### config.mk
export PLATFORM = asap7
export DESIGN_NAME = pipeline_hazard_ctrl
export DESIGN_NICKNAME = d
export VERILOG_FILES = /design/src/rtl/pipeline_hazard_ctrl_pkg.sv /design/src/rtl/pipeline_hazard_ctrl_md_busy_counter.sv /design/src/rtl/pipeline_hazard_ctrl.sv
export SDC_FILE = /design/constraint.sdc
export NUM_CORES = 1
export LEC_CHECK = 0
export BUFFER_PORTS_ARGS = -buffer_cell BUFx2_ASAP7_75t_R
export CAP_MARGIN = 20
export CORE_ASPECT_RATIO = 0.5
export CORE_UTILIZATION = 50
export CORNER = TC
export DETAILED_ROUTE_END_ITERATION = 12
export GPL_TIMING_DRIVEN = 0
export PLACE_DENSITY = 0.85
export SYNTH_ARGS = -nofsm -noshare
export SYNTH_HDL_FRONTEND = slang
export SYNTH_HIERARCHICAL = 1
export SYNTH_MINIMUM_KEEP_SIZE = 0
export SYNTH_SLANG_ARGS = --single-unit
export TNS_END_PERCENT = 1
### constraint.sdc
# times in ps, capacitances in fF
create_clock -name sys_clk -period 340 [get_ports sys_clk]
set_input_delay 68 -clock sys_clk [delete_from_list [all_inputs] [get_ports sys_clk]]
set_output_delay 68 -clock sys_clk [all_outputs]
set_load 10 [all_outputs]
### src/rtl/pipeline_hazard_ctrl_pkg.sv
// rtl/pipeline_hazard_ctrl_pkg.sv - shared encodings and tracker types for the hazard scheduler
package pipeline_hazard_ctrl_pkg;

  localparam int REG_W = 5;

  // EX operand source select
  localparam logic [1:0] FWD_RF  = 2'd0;
  localparam logic [1:0] FWD_EXM = 2'd1;
  localparam logic [1:0] FWD_MWB = 2'd2;

  typedef enum logic [1:0] {
    HZ_RUN      = 2'd0,
    HZ_LU_STALL = 2'd1,
    HZ_MD_WAIT  = 2'd2,
    HZ_MEM_HOLD = 2'd3
  } hz_state_e;

  // One in-flight register writer: does it write, where, and is it a load
  typedef struct packed {
    logic             valid;
    logic [REG_W-1:0] dst;
    logic             load;
  } trk_t;

  localparam trk_t TRK_NONE = '0;

  // A source depends on a writer only if it is really read and is not $0
  function automatic logic src_hit(input logic use_src, input trk_t trk,
                                   input logic [REG_W-1:0] src);
    return use_src && trk.valid && (trk.dst == src) && (src != '0);
  endfunction

endpackage

### src/rtl/pipeline_hazard_ctrl_md_busy_counter.sv
// rtl/pipeline_hazard_ctrl_md_busy_counter.sv - mul/div occupancy counter with pending destination
module md_busy_counter
  import pipeline_hazard_ctrl_pkg::*;
#(
  parameter int MUL_LAT = 3,
  parameter int DIV_LAT = 32,
  parameter int CNT_W   = 6
) (
  input  logic             sys_clk,
  input  logic             rst_n,
  input  logic             issue_i,
  input  logic             is_div_i,
  input  logic             freeze_i,
  input  logic             dst_valid_i,
  input  logic [REG_W-1:0] dst_i,
  output logic             busy_o,
  output logic             last_o,
  output logic             dst_valid_o,
  output logic [REG_W-1:0] dst_o
);

  localparam logic [CNT_W-1:0] MUL_CNT = CNT_W'(MUL_LAT);
  localparam logic [CNT_W-1:0] DIV_CNT = CNT_W'(DIV_LAT);
  localparam logic [CNT_W-1:0] ONE_CNT = CNT_W'(1);

  logic [CNT_W-1:0] cnt_q, cnt_d;
  logic [REG_W-1:0] dst_q, dst_d;
  logic             dst_v_q, dst_v_d;

  // Load on issue, otherwise count down on every unfrozen cycle
  always_comb begin
    cnt_d   = cnt_q;
    dst_d   = dst_q;
    dst_v_d = dst_v_q;
    if (issue_i) begin
      cnt_d   = is_div_i ? DIV_CNT : MUL_CNT;
      dst_d   = dst_i;
      dst_v_d = dst_valid_i;
    end else if (!freeze_i && (cnt_q != '0)) begin
      cnt_d = cnt_q - ONE_CNT;
    end
  end

  // Counter and pending-destination registers
  always_ff @(posedge sys_clk) begin
    if (!rst_n) begin
      cnt_q   <= '0;
      dst_q   <= '0;
      dst_v_q <= 1'b0;
    end else begin
      cnt_q   <= cnt_d;
      dst_q   <= dst_d;
      dst_v_q <= dst_v_d;
    end
  end

  assign busy_o      = (cnt_q != '0);
  assign last_o      = (cnt_q == ONE_CNT);
  assign dst_valid_o = dst_v_q;
  assign dst_o       = dst_q;

endmodule

### src/rtl/pipeline_hazard_ctrl.sv
// rtl/pipeline_hazard_ctrl.sv - ID-stage hazard scheduler: forwarding, stalls, flushes, freeze
module pipeline_hazard_ctrl
  import pipeline_hazard_ctrl_pkg::*;
#(
  parameter int MUL_LAT = 3,
  parameter int DIV_LAT = 32,
  parameter int CNT_W   = 6
) (
  input  logic             sys_clk,
  input  logic             rst_n,
  input  logic             id_valid,
  input  logic [REG_W-1:0] id_rs,
  input  logic [REG_W-1:0] id_rt,
  input  logic             id_uses_rs,
  input  logic             id_uses_rt,
  input  logic             id_reg_write,
  input  logic [REG_W-1:0] id_reg_dst,
  input  logic             id_mem_to_reg,
  input  logic             id_is_mul,
  input  logic             id_is_div,
  input  logic             ex_br_taken,
  input  logic             mem_wait,
  output logic             stall_if,
  output logic             stall_id,
  output logic             bubble_ex,
  output logic             flush_id,
  output logic             is_stalling,
  output logic [1:0]       fwd_a,
  output logic [1:0]       fwd_b,
  output logic             md_busy
);

  trk_t             ex_trk_q, ex_trk_d, mem_trk_q, mem_trk_d, md_trk;
  hz_state_e        state_q, ret_q;
  logic             md_busy_w, md_last_w, md_dst_v_w;
  logic [REG_W-1:0] md_dst_w;
  logic             ex_hit_a, ex_hit_b, mem_hit_a, mem_hit_b;
  logic             lu_hit, md_is_op, md_rd_hit, md_stall, md_issue;
  logic             unused_mem_load;

  // The load flag only matters while the writer is in EX
  assign unused_mem_load = mem_trk_q.load;

  // Memory back-pressure freezes the whole pipe, even during reset
  assign is_stalling = mem_wait;

  // Hazard detection, stall/flush priority and forwarding selects
  always_comb begin
    md_trk    = '{valid: md_dst_v_w, dst: md_dst_w, load: 1'b0};
    ex_hit_a  = src_hit(id_uses_rs, ex_trk_q, id_rs);
    ex_hit_b  = src_hit(id_uses_rt, ex_trk_q, id_rt);
    mem_hit_a = src_hit(id_uses_rs, mem_trk_q, id_rs);
    mem_hit_b = src_hit(id_uses_rt, mem_trk_q, id_rt);
    lu_hit    = ex_trk_q.load && (ex_hit_a || ex_hit_b);
    md_is_op  = id_valid && (id_is_mul || id_is_div);
    md_rd_hit = src_hit(id_uses_rs, md_trk, id_rs) || src_hit(id_uses_rt, md_trk, id_rt);
    md_stall  = md_busy_w && (md_is_op || md_rd_hit);
    stall_if  = 1'b0;
    stall_id  = 1'b0;
    bubble_ex = 1'b0;
    flush_id  = 1'b0;
    if (!rst_n) begin
      stall_if = 1'b0;
    end else if (mem_wait) begin
      stall_if = 1'b1;
      stall_id = 1'b1;
    end else if (ex_br_taken) begin
      // the instruction in ID is wrong-path, so any stall it would cause is moot
      flush_id  = 1'b1;
      bubble_ex = 1'b1;
    end else if (lu_hit || md_stall) begin
      stall_if  = 1'b1;
      stall_id  = 1'b1;
      bubble_ex = 1'b1;
    end
    fwd_a   = !rst_n ? FWD_RF : ex_hit_a ? FWD_EXM : mem_hit_a ? FWD_MWB : FWD_RF;
    fwd_b   = !rst_n ? FWD_RF : ex_hit_b ? FWD_EXM : mem_hit_b ? FWD_MWB : FWD_RF;
    md_busy = rst_n && md_busy_w;
  end

  assign md_issue = rst_n && md_is_op && !stall_id && !flush_id;

  // Tracker shift: ID writer enters EX unless bubbled, EX moves to MEM
  always_comb begin
    ex_trk_d  = ex_trk_q;
    mem_trk_d = mem_trk_q;
    if (!mem_wait) begin
      mem_trk_d = ex_trk_q;
      ex_trk_d  = bubble_ex ? TRK_NONE
                : '{valid: id_valid && id_reg_write, dst: id_reg_dst, load: id_mem_to_reg};
    end
  end

  // Tracker registers
  always_ff @(posedge sys_clk) begin
    if (!rst_n) begin
      ex_trk_q  <= TRK_NONE;
      mem_trk_q <= TRK_NONE;
    end else begin
      ex_trk_q  <= ex_trk_d;
      mem_trk_q <= mem_trk_d;
    end
  end

  md_busy_counter #(
    .MUL_LAT(MUL_LAT),
    .DIV_LAT(DIV_LAT),
    .CNT_W  (CNT_W)
  ) u_md_cnt (
    .sys_clk    (sys_clk),
    .rst_n      (rst_n),
    .issue_i    (md_issue),
    .is_div_i   (id_is_div),
    .freeze_i   (mem_wait),
    .dst_valid_i(id_reg_write),
    .dst_i      (id_reg_dst),
    .busy_o     (md_busy_w),
    .last_o     (md_last_w),
    .dst_valid_o(md_dst_v_w),
    .dst_o      (md_dst_w)
  );

  // Scheduler state; MEM_HOLD remembers where to resume once memory is ready
  always_ff @(posedge sys_clk) begin
    if (!rst_n) begin
      state_q <= HZ_RUN;
      ret_q   <= HZ_RUN;
    end else if (state_q == HZ_MEM_HOLD) begin
      if (!mem_wait) state_q <= ret_q;
    end else if (mem_wait) begin
      ret_q   <= (state_q == HZ_MD_WAIT) ? HZ_MD_WAIT : HZ_RUN;
      state_q <= HZ_MEM_HOLD;
    end else begin
      case (state_q)
        HZ_RUN: begin
          if (ex_br_taken)   state_q <= HZ_RUN;
          else if (lu_hit)   state_q <= HZ_LU_STALL;
          else if (md_issue) state_q <= HZ_MD_WAIT;
        end
        HZ_LU_STALL: state_q <= HZ_RUN;
        HZ_MD_WAIT:  if (md_last_w) state_q <= HZ_RUN;
        default:     state_q <= HZ_RUN;
      endcase
    end
  end

endmodule

======== After elaboration in Yosys (flattened, before gate mapping) ========
Cells that the tools add are included.
word-level totals
  flip-flop bits (word level) ............. 25
  input port bits ......................... 26
  output and inout port bits .............. 10
  logic and storage cells ................. 74
operators by class
  $add $sub $neg .......................... 1
  equal/unequal tests ..................... 6
  multiplexer cells ....................... 20
  reduce and logical (&&, ||, !) cells .... 39
operator list
  cell                                                                number
  5-bit == test                                                       6
  1-bit logical AND                                                   27
  6-bit two-way mux                                                   3
  2-bit two-way mux                                                   6
  1-bit two-way mux                                                   10
  5-bit nonzero test                                                  2
  7-bit two-way mux                                                   1
  6-bit nonzero test                                                  1
  6-bit by 1-bit subtractor with 6-bit output, second input constant  1
  1-bit logical OR                                                    5
  1-bit zero test                                                     3
  2-bit nonzero test                                                  1

======== Longest topological paths before layout ========
Gate-level depths: netlist of the first run.
  word-level depth ........................ 15
  mapped depth ............................ 11
  gate-level depth less buffers ........... 11

======== Hierarchy ========
The synthesis of the first run kept the hierarchy.
modules (own cells, without submodules)
  module                times used  cells an instance  area an instance (µm²)  sequential area each (µm²)
  pipeline_hazard_ctrl  1           119                15.557                  3.791
  md_busy_counter       1           67                 8.529                   3.499

======== Least setup slack after synthesis of the first run ========
OpenSTA, ideal clock, no wires.
  kind .................................... flip-flop to output port
  start point ............................. reg u_md_cnt.dst_q[4], in the netlist u_md_cnt/dst_o[4]
  end point ............................... out stall_if
  arrival time ............................ 305.7 ps
  required time ........................... 272.0 ps
  setup slack ............................. -33.7 ps
  stages on the path, launching flop included .. 9
  buffers on the path ..................... 1
  cells stage by stage .................... DFFHQNx1 INVx1 XNOR2x2 AND4x1 AND4x1 OA31x2 OA21x2 OA21x2 BUFx2
on the way
  cells in the longest elaborated chain, start to end .. 11
  elaborated cells on any way between the ends .. 14
  classes of those cells .................. eq/ne: 2; mux: 4; reduce/logical: 8
ends and longest elaborated chain
  what                                 RTL line                                    RTL
  from (decl)                          pipeline_hazard_ctrl_md_busy_counter.sv:27  logic [REG_W-1:0] dst_q, dst_d;
  from (signal assigned)               pipeline_hazard_ctrl_md_busy_counter.sv:52  dst_q <= dst_d;
  5-bit == test                        pipeline_hazard_ctrl_pkg.sv:30              return use_src && trk.valid && (trk.dst == src) && (src != '0);
  1-bit logical AND (2 in series)      pipeline_hazard_ctrl_pkg.sv:30
  1-bit logical OR (*)                 pipeline_hazard_ctrl.sv:56                  md_rd_hit = src_hit(id_uses_rs, md_trk, id_rs) || src_hit(id_uses_rt, md_trk, id_rt);
  1-bit logical OR (*)                 pipeline_hazard_ctrl.sv:57                  md_stall = md_busy_w && (md_is_op || md_rd_hit);
  1-bit logical AND (*)                pipeline_hazard_ctrl.sv:57
  1-bit logical OR (*)                 pipeline_hazard_ctrl.sv:71                  end else if (lu_hit || md_stall) begin
  1-bit two-way mux (*) (4 in series)  --
  to (decl)                            pipeline_hazard_ctrl.sv:23                  output logic stall_if,
Mark *: on every way between the ends. The rest lies on a longest branch, timed or not.

======== Worst setup path after layout of the first run ========
  start point ............................. reg ex_trk_q[1] (netlist name)
  end point ............................... out stall_if
on the way
  cells in the longest elaborated chain, start to end .. 10
  elaborated cells on any way between the ends .. 13
  classes of those cells .................. eq/ne: 2; mux: 4; reduce/logical: 7
ends and longest elaborated chain
  what                             RTL line                        RTL
  from (decl)                      pipeline_hazard_ctrl.sv:33      trk_t ex_trk_q, ex_trk_d, mem_trk_q, mem_trk_d, md_trk;
  from (signal assigned)           pipeline_hazard_ctrl.sv:100     ex_trk_q <= ex_trk_d;
  5-bit == test                    pipeline_hazard_ctrl_pkg.sv:30
  1-bit logical AND (2 in series)  pipeline_hazard_ctrl_pkg.sv:30
  1-bit logical OR (*)             pipeline_hazard_ctrl.sv:54      lu_hit = ex_trk_q.load && (ex_hit_a || ex_hit_b);
  1-bit logical AND (*)            pipeline_hazard_ctrl.sv:54
  1-bit logical OR (*)             pipeline_hazard_ctrl.sv:71
  1-bit two-way mux (*)            pipeline_hazard_ctrl.sv:71
  1-bit two-way mux (*)            pipeline_hazard_ctrl.sv:67      end else if (ex_br_taken) begin
  1-bit two-way mux (*)            pipeline_hazard_ctrl.sv:64      end else if (mem_wait) begin
  1-bit two-way mux (*)            pipeline_hazard_ctrl.sv:62      if (!rst_n) begin
Marked as above.

==> impl_metrics.env, run 1 <==
export IMPL_ant_nets=0
export IMPL_drc_errors=0
export IMPL_avgRoutedWirePerCell_um=1.940
export IMPL_critPathLaunch="ex_trk_q[1]$_SDFFE_PN0N_"
export IMPL_overflow=0
export IMPL_drt_m2_wl_um=192
export IMPL_fin_crit_sh=1.230
export IMPL_max_slew_margin_rel=0.8338
export IMPL_hold_class="primary input to register"
export IMPL_path_clk_slew_ps=45
export IMPL_place_hpwl_um=395.6
export IMPL_postSynthAreaPerCell_um2=0.1296
export IMPL_required_ps=272
export IMPL_cts_buffers=3
export IMPL_area_growth_pct=23.71
export IMPL_io_pins=36
export IMPL_m3WireLength_um=253
export IMPL_clk_latency_ps=52
export IMPL_cts_htree_levels=1
export IMPL_grt_pass1_vias=1807
export IMPL_cp_arrival_ps=350
export IMPL_setup_ws_ps=-78.29
export IMPL_place_congestion=0.5205
export IMPL_status="complete, but fails checks"
export IMPL_highest_layer="M5"
export IMPL_syn_nets=211
export IMPL_setup_viol=17
export IMPL_cts_hold_buf=0
export IMPL_violations="setup timing"
export IMPL_peakVddDrop_mv=3.068
export IMPL_gr_usage_all_layers=0.07790
export IMPL_grt_pass1_wl_um=818
export IMPL_netlist_area_um2=23.98
export IMPL_cellLeakagePower_nw=28.36
export IMPL_wl_m4_um=39
export IMPL_critical_path_class="register to output pin"
export IMPL_path_max_fanout=3
export IMPL_vias_per_cell=7.056
export IMPL_skew_ps=4.830
export IMPL_design_area_um2=29.67
export IMPL_layoutNonFillerInstCount=266
export IMPL_start_util=0.5376
export IMPL_coreArea_um2=44.61
export IMPL_cellPowerDensity_nw_per_um2=8007
export IMPL_post_dp_cell_area_um2=27.61
export IMPL_hold_slack_ps=32.81
export IMPL_period_minus_slack_ps=418.3
export IMPL_hold_viol_final=0
export IMPL_io_buffers=35
export IMPL_mostFrequentLayoutCell="BUFx2"
export IMPL_clkSinkCount=25
export IMPL_diodes=0
export IMPL_drv_slew=0
export IMPL_layout_nets=259
export IMPL_fp_row_count=17
export IMPL_drt_iter0_markers=20
export IMPL_cts_tree="done"
export IMPL_rsz0062_at_grt="true"
export IMPL_yosysWarnings=33
export IMPL_synth_cells=185
export IMPL_grt_max_degree=16
export IMPL_setup_tns_final_ps=-554.3
export IMPL_wl_um=516
export IMPL_most_common_layout_cells="BUFx2 (37), DFFHQNx1 (25), INVx1 (18)"
export IMPL_first_pass_iters=2
export IMPL_num_vias=1877
export IMPL_worstMarginPinSlew_ps=53.18
export IMPL_fmax_ghz=2.391
export IMPL_cp_start_kind="register"
export IMPL_hold_path_startpoint="id_reg_dst[0]"
export IMPL_cts_root_buffer_cell="BUFx2"
export IMPL_die_h_um=6.897
export IMPL_worstReg2RegStart="ex_trk_q[1]$_SDFFE_PN0N_"
export IMPL_drv_cap=0
export IMPL_dieArea_um2=81.34
export IMPL_place_inst=254
export IMPL_clock_path_buffers=2
export IMPL_drive_above_1_share=0.5647
export IMPL_die_w_um=11.79
export IMPL_worstSetupEndpointType="output pin"
[through the flow]
step | worst slack (ps) | total power, mW | utilization
6_report | -78.29 | 0.2376 | 0.6650
3_5_place_dp | -67.05 | 0.1713 | 0.6190
2_1_floorplan | -17.59 | 0.1558 | -
4_1_cts | -77.41 | 0.2368 | 0.6588
5_1_grt | -85.46 | 0.2424 | 0.6650
3_3_place_gp | -62.93 | 0.1701 | 0.6190
[registers in the layout (all words and copies together), names as in the netlist]
signal,cells
ex_trk_q,7
mem_trk_q,6
u_md_cnt/dst_o,5
u_md_cnt/cnt_q,6
u_md_cnt/dst_valid_o,1
[report_power, final]
| group | total, mW | internal [mW] | switching [mW] | leakage (nW) |
|---|---|---|---|---|
| Sequential | 0.0990 | 0.0932 | 0.00582 | 5.55 |
| Clock | 0.0663 | 0.0382 | 0.0280 | 0.921 |
| Combinational | 0.0723 | 0.0372 | 0.0350 | 21.9 |
| Total | 0.238 | 0.169 | 0.0689 | 28.4 |
[per-layer routing]
metal	global-route usage	up-vias
M1	-	726
M2	0.1711	1012
M3	0.1583	110
M4	0.01596	29
M5	0.03302	0
M6	0	0
M7	0	-
[worst paths after layout]
check	slack [ps]	cells past startpoint	end
setup / recovery	-78	8	stall_if
hold / removal	33	2	ex_trk_q[1]$_SDFFE_PN0N_
setup reg to reg	-45	10	u_md_cnt/cnt_q[1]$_SDFFE_PN0P_
hold reg to reg	74	2	ex_trk_q[6]$_SDFFE_PN0N_
[area by class of cell]
| class | count | area (µm²) |
|---|---|---|
| multi-input combinational | 128 | 15.09 |
| fill | 192 | 14.94 |
| tap | 34 | 0.9914 |
| inverter | 24 | 1.152 |
| buffer | 8 | 0.6998 |
| sequential | 25 | 7.290 |
| timing repair buffer | 43 | 3.791 |
| clock buffer | 4 | 0.6561 |
[what timing repair did]
action	4_1_cts	5_1_grt
pin swaps	6	4
endpoints found under the setup margin	17	18
resized for setup	23	3
setup buffers	6	2
cloned	0	0
[critical path, stage by stage (launching register included)]
cell      delay (ps)
DFFHQNx1          71
XOR2x2            40
AND4x1            31
AND4x1            39
OA21x2            33
OA21x2            24
OA21x2            23
BUFx6f            18
BUFx12f           18
No activity file was read; power rests on OpenSTA's default activity.
==> run 2: changes to the inputs <==
Settings changed: CORE_UTILIZATION 50 to 36, PLACE_DENSITY 0.85 to 0.67.
==> run 2 against run 1 <==
The flow still finishes with violations (setup timing). Clock skew shrank 1.9 ps. Routed wire length shrank 5.4%. Fmax grew 2.7%. Hold slack gained 1.3 ps. Final area grew 0.88%. Clock-buffer cell count is the same. Core utilization shrank 21 points. Sequential cell count is the same. Clock power shrank 32%. Register-to-register slack gained 16 ps. Via count shrank 4.6%. Critical path type unchanged.
==> impl_metrics.env, run 2 (synthesis gave the netlist of run 1 again) <==
export IMPL_clock_path_buffers=2
export IMPL_design_area_um2=29.93
export IMPL_wl_um=488
export IMPL_slowest_stage="DFFHQNx1"
export IMPL_place_hpwl_um=393.1
export IMPL_dieArea_um2=105.3
export IMPL_grt_pass1_wl_um=790
export IMPL_overflow=0
export IMPL_slowest_delay_ps=58
export IMPL_hold_class="primary input to register"
export IMPL_cp_start_kind="register"
export IMPL_coreArea_um2=65.22
export IMPL_io_pins=36
export IMPL_skew_ps=2.976
export IMPL_layout_nets=260
export IMPL_die_w_um=13.54
export IMPL_setup_ws_ps=-67.26
export IMPL_ant_nets=0
export IMPL_die_h_um=7.772
export IMPL_top_register="ex_trk_q"
export IMPL_required_ps=272
export IMPL_fmax_ghz=2.455
export IMPL_period_minus_slack_ps=407.3
export IMPL_gr_usage_all_layers=0.05913
export IMPL_cellPowerDensity_nw_per_um2=7195
export IMPL_area_growth_pct=24.80
export IMPL_first_pass_iters=4
export IMPL_multi_input_area_um2=15.15
export IMPL_cts_tree="done"
export IMPL_drv_cap=0
export IMPL_cellLeakagePower_nw=28.91
export IMPL_clk_latency_ps=54
export IMPL_drive_above_1_share=0.5494
export IMPL_place_congestion=0.5541
export IMPL_max_slew_margin_rel=0.8256
export IMPL_fp_row_count=21
export IMPL_path_max_fanout=2
export IMPL_fillers=321
export IMPL_grt_pass1_vias=1860
export IMPL_io_buffers=35
export IMPL_critical_path_top_delay_family="compound AO/OA/AOI/OAI gates"
export IMPL_worstPathBufferInverterCount=3
export IMPL_m3WireLength_um=229
export IMPL_vias_per_cell=6.513
export IMPL_mostFrequentLayoutCell="BUFx2"
export IMPL_rsz0062_at_grt="true"
export IMPL_hold_slack_ps=34.08
export IMPL_violations="setup timing"
export IMPL_top_regs="ex_trk_q: 7 flops, mem_trk_q: 6 flops, u_md_cnt/cnt_q: 6 flops"
export IMPL_worstSetupEndpointType="output pin"
export IMPL_setup_viol=17
export IMPL_status="complete, but fails checks"
export IMPL_drt_iter0_markers=28
export IMPL_cp_arrival_ps=339
export IMPL_drt_m2_wl_um=185
export IMPL_start_util=0.3678
export IMPL_cts_htree_levels=1
export IMPL_largest_register_ffs=7
export IMPL_peakVddDrop_mv=2.279
export IMPL_post_dp_cell_area_um2=27.85
export IMPL_critical_path_class="register to output pin"
export IMPL_hold_viol_final=0
export IMPL_fin_crit_sh=1.198
export IMPL_most_common_layout_cells="BUFx2 (35), DFFHQNx1 (25), INVx1 (21)"
export IMPL_crit_chain="INVx1 > XNOR2x2 > AND4x1 > AND4x1 > OA31x2 > OA21x2 > OA21x2 > BUFx6f > BUFx12f"
export IMPL_worstMarginPinSlew_ps=55.81
export IMPL_num_vias=1791
export IMPL_avgRoutedWirePerCell_um=1.775
export IMPL_highest_layer="M5"
export IMPL_clkSinkCount=25
export IMPL_grt_max_degree=14
export IMPL_wl_m4_um=35
export IMPL_drv_slew=0
export IMPL_cts_buffers=3
export IMPL_cts_root_buffer_cell="BUFx4"
export IMPL_drc_errors=0
export IMPL_post_place_ws_ps=-65.60
export IMPL_seq_area_um2=7.290
export IMPL_diodes=0
export IMPL_path_clk_slew_ps=26
export IMPL_cts_hold_buf=0
## run 2: stage by stage
stage	setup TNS, ps	std cells	utilization	power [mW]
2_1_floorplan	-60.30	185	-	0.1558
3_3_place_gp	-730.9	262	0.4270	0.1703
3_5_place_dp	-740.4	262	0.4270	0.1712
5_1_grt	-626.4	275	0.4590	0.2219
4_1_cts	-412.9	275	0.4590	0.2164
6_report	-433.0	275	0.4590	0.2154
## run 2: final timing paths
check / endpoint / start / cells past startpoint / slack (ps)
worst max-delay path: stall_if / u_md_cnt/dst_o[0]$_SDFFE_PN0P_ / 9 / -67
worst min-delay path: ex_trk_q[0]$_SDFFE_PN0N_ / id_mem_to_reg / 2 / 34
worst max register to register: u_md_cnt/cnt_q[1]$_SDFFE_PN0P_ / ex_trk_q[3]$_SDFFE_PN0N_ / 10 / -29
worst min register to register: ex_trk_q[6]$_SDFFE_PN0N_ / ex_trk_q[6]$_SDFFE_PN0N_ / 2 / 74
## run 2: area by class of cell
| class | instances | share of cell area |
|---|---|---|
| buffer | 8 | 0.02241 |
| timing repair buffer | 44 | 0.1374 |
| multi-input combinational | 128 | 0.5061 |
| inverter | 24 | 0.03702 |
| clock buffer | 4 | 0.01266 |
| sequential | 25 | 0.2435 |
| tap | 42 | 0.04092 |
## run 2: what timing repair did
action / in CTS / in global routing
pin swaps: 4 / 0
endpoints found under the setup margin: 17 / 17
setup buffers: 9 / 0
resized for setup: 25 / 0
## run 2: worst reg2reg max path, stage by stage, from the launching register on
cell and delay [ps]:
DFFHQNx1 67, XOR2x2 40, AND4x1 28, AND4x1 34, OA21x2 29, NOR3x2 25
AND3x2 35, INVx3 18, BUFx3 31, AND3x1 29, OA21x2 21
## run 2: metal layers
| layer | track usage | up-vias |
|---|---|---|
| M1 | - | 728 |
| M2 | 0.1240 | 926 |
| M3 | 0.1216 | 99 |
| M4 | 0.01644 | 38 |
| M5 | 0.02656 | 0 |
| M6 | 0 | 0 |
| M7 | 0 | - |
## run 2: power by group
| part | switching (mW) | internal, mW |
|---|---|---|
| Combinational | 0.0346 | 0.0370 |
| Clock | 0.0259 | 0.0190 |
| Sequential | 0.00544 | 0.0935 |
| Total | 0.0659 | 0.149 |
==> run 3: changes to the inputs <==
Settings changed: CORE_UTILIZATION 36 to 34, PLACE_DENSITY 0.67 to 0.65.
==> run 3 against run 2 <==
The run still ends with setup timing unresolved. Sequential share of layout area barely moved. Fmax shrank 0.47%. Global-route usage up 0.064 points. First-iteration DRC count down 3.6%. Sequential power about the same. Combinational power about the same. Critical endpoint unchanged. Routed wire length rose by 7.2%. Clock skew shrank 0.55 ps.
==> impl_metrics.env, run 3 (synthesis gave the netlist of run 1 again) <==
export IMPL_status="complete, but fails checks"
export IMPL_violations="setup timing"
export IMPL_clock_path_buffers=2
export IMPL_place_hpwl_um=411.1
export IMPL_slowest_stage="DFFHQNx1"
export IMPL_required_ps=272
export IMPL_overflow=0
export IMPL_cts_hold_buf=0
export IMPL_diodes=0
export IMPL_clkSinkCount=25
export IMPL_clk_latency_ps=54
export IMPL_critical_path_top_delay_family="compound AO/OA/AOI/OAI gates"
export IMPL_die_w_um=13.88
export IMPL_design_area_um2=29.99
export IMPL_cp_start_kind="register"
export IMPL_largest_register_ffs=7
export IMPL_top_regs="ex_trk_q: 7 flops, mem_trk_q: 6 flops, u_md_cnt/cnt_q: 6 flops"
export IMPL_period_minus_slack_ps=409.2
export IMPL_coreArea_um2=67.05
export IMPL_top_register="ex_trk_q"
export IMPL_max_slew_margin_rel=0.8368
export IMPL_gr_usage_all_layers=0.05976
export IMPL_avgRoutedWirePerCell_um=1.909
export IMPL_grt_pass1_wl_um=813
export IMPL_cp_common_cell="OA21x2"
export IMPL_cellLeakagePower_nw=29.04
export IMPL_most_common_layout_cells="BUFx2 (35), DFFHQNx1 (25), INVx1 (19)"
export IMPL_fp_row_count=21
export IMPL_vias_per_cell=6.577
export IMPL_setup_viol=17
export IMPL_dieArea_um2=110.2
export IMPL_hold_class="primary input to register"
export IMPL_fmax_ghz=2.444
export IMPL_setup_tns_final_ps=-451.0
export IMPL_place_congestion=0.5164
export IMPL_hold_viol_final=0
export IMPL_ant_nets=0
export IMPL_post_dp_cell_area_um2=27.85
export IMPL_path_max_fanout=3
export IMPL_grt_pass1_vias=1809
export IMPL_skew_ps=2.429
export IMPL_worstSetupEndpointType="output pin"
export IMPL_fin_util=0.4473
export IMPL_slowest_delay_ps=65
export IMPL_io_buffers=35
export IMPL_path_clk_slew_ps=27
export IMPL_drv_cap=0
export IMPL_critical_path_class="register to output pin"
export IMPL_io_pins=36
export IMPL_drv_slew=0
export IMPL_crit_chain="XOR2x2 > AND4x1 > AND4x1 > OA21x2 > OA21x2 > OA21x2 > BUFx6f > BUFx12f"
export IMPL_cts_tree="done"
export IMPL_die_h_um=7.939
export IMPL_worstMarginPinSlew_ps=52.22
export IMPL_setup_ws_ps=-69.18
export IMPL_cts_htree_levels=1
export IMPL_first_pass_iters=4
export IMPL_cellPowerDensity_nw_per_um2=7219
export IMPL_worstPathBufferInverterCount=2
export IMPL_drive_above_1_share=0.5603
export IMPL_drc_errors=0
export IMPL_wl_um=523
export IMPL_mostFrequentLayoutCell="BUFx2"
export IMPL_cp_arrival_ps=341
export IMPL_start_util=0.3577
export IMPL_cts_buffers=3
export IMPL_layout_nets=259
export IMPL_peakVddDrop_mv=2.541
export IMPL_area_growth_pct=25.05
export IMPL_cts_root_buffer_cell="BUFx4"
export IMPL_grt_max_degree=14
export IMPL_num_vias=1802
export IMPL_rsz0062_at_grt="true"
export IMPL_drt_iter0_markers=27
export IMPL_fin_crit_sh=1.203
-- run 3: cell count changes in the layout (fill, tap and decap cells not counted), sizes merged --
| cell | delta |
|---|---|
| BUF | -1 |
-- run 3: final timing paths --
| check | start | end | slack, ps | cells after the start |
|---|---|---|---|---|
| max | ex_trk_q[1]$_SDFFE_PN0N_ | stall_if | -69 | 8 |
| min | id_mem_to_reg | ex_trk_q[0]$_SDFFE_PN0N_ | 34 | 2 |
| max reg2reg | ex_trk_q[1]$_SDFFE_PN0N_ | u_md_cnt/cnt_q[1]$_SDFFE_PN0P_ | -32 | 10 |
| min reg2reg | u_md_cnt/cnt_q[3]$_SDFFE_PN0P_ | u_md_cnt/cnt_q[3]$_SDFFE_PN0P_ | 75 | 2 |
-- run 3: metal layers --
metal | vias up | wire length [µm] | GRT usage
M3 | 99 | 251 | 0.1281
M5 | 0 | 31 | 0.02291
M2 | 942 | 198 | 0.1250
M7 | - | 0 | 0
M6 | 0 | 0 | 0
M1 | 727 | - | -
M4 | 34 | 40 | 0.01474
-- run 3: power breakdown --
group | internal (mW) | switching, mW | total (mW)
Sequential | 0.0934 | 0.00548 | 0.0989
Combinational | 0.0370 | 0.0350 | 0.0719
Clock | 0.0190 | 0.0266 | 0.0457
Total | 0.149 | 0.0671 | 0.217
-- run 3: timing repair --
item	in CTS	in global routing
endpoints found under the hold margin	0	0
pin swaps	4	2
resized for setup	29	1
endpoints found under the setup margin	17	17
cloned	0	0
setup buffers	7	1
-- run 3: final cells by class --
| class | count | area [µm²] |
|---|---|---|
| plain buffers | 8 | 0.6998 |
| clock buffers | 4 | 0.3791 |
| fillers | 331 | 37.06 |
| inverters | 24 | 1.137 |
| multi-input cells | 128 | 15.21 |
| flip-flops and latches | 25 | 7.290 |
| well taps | 42 | 1.225 |
| repair buffers | 43 | 4.053 |
-- run 3: worst reg2reg max path, stage delays in order, from the launching register on --
cell and delay (ps):
DFFHQNx1 65, XOR2x2 40, AND4x1 31, AND4x1 37, OA21x2 32, NOR3x2 25
AND3x2 35, INVx3 19, BUFx4f 30, AND3x1 29, OA21x2 21
-- run 3: per-stage QoR --
step | power, mW | hold slack (ps) | worst slack [ps] | instances
after floorplan | 0.1558 | 70.28 | -17.59 | 185
after global placement | 0.1709 | 75.21 | -65.46 | 262
after detailed placement | 0.1716 | 75.43 | -67.40 | 262
after CTS | 0.2166 | 34.13 | -70.47 | 273
after global routing | 0.2221 | 33.80 | -77.48 | 274
final | 0.2165 | 34.48 | -69.18 | 274
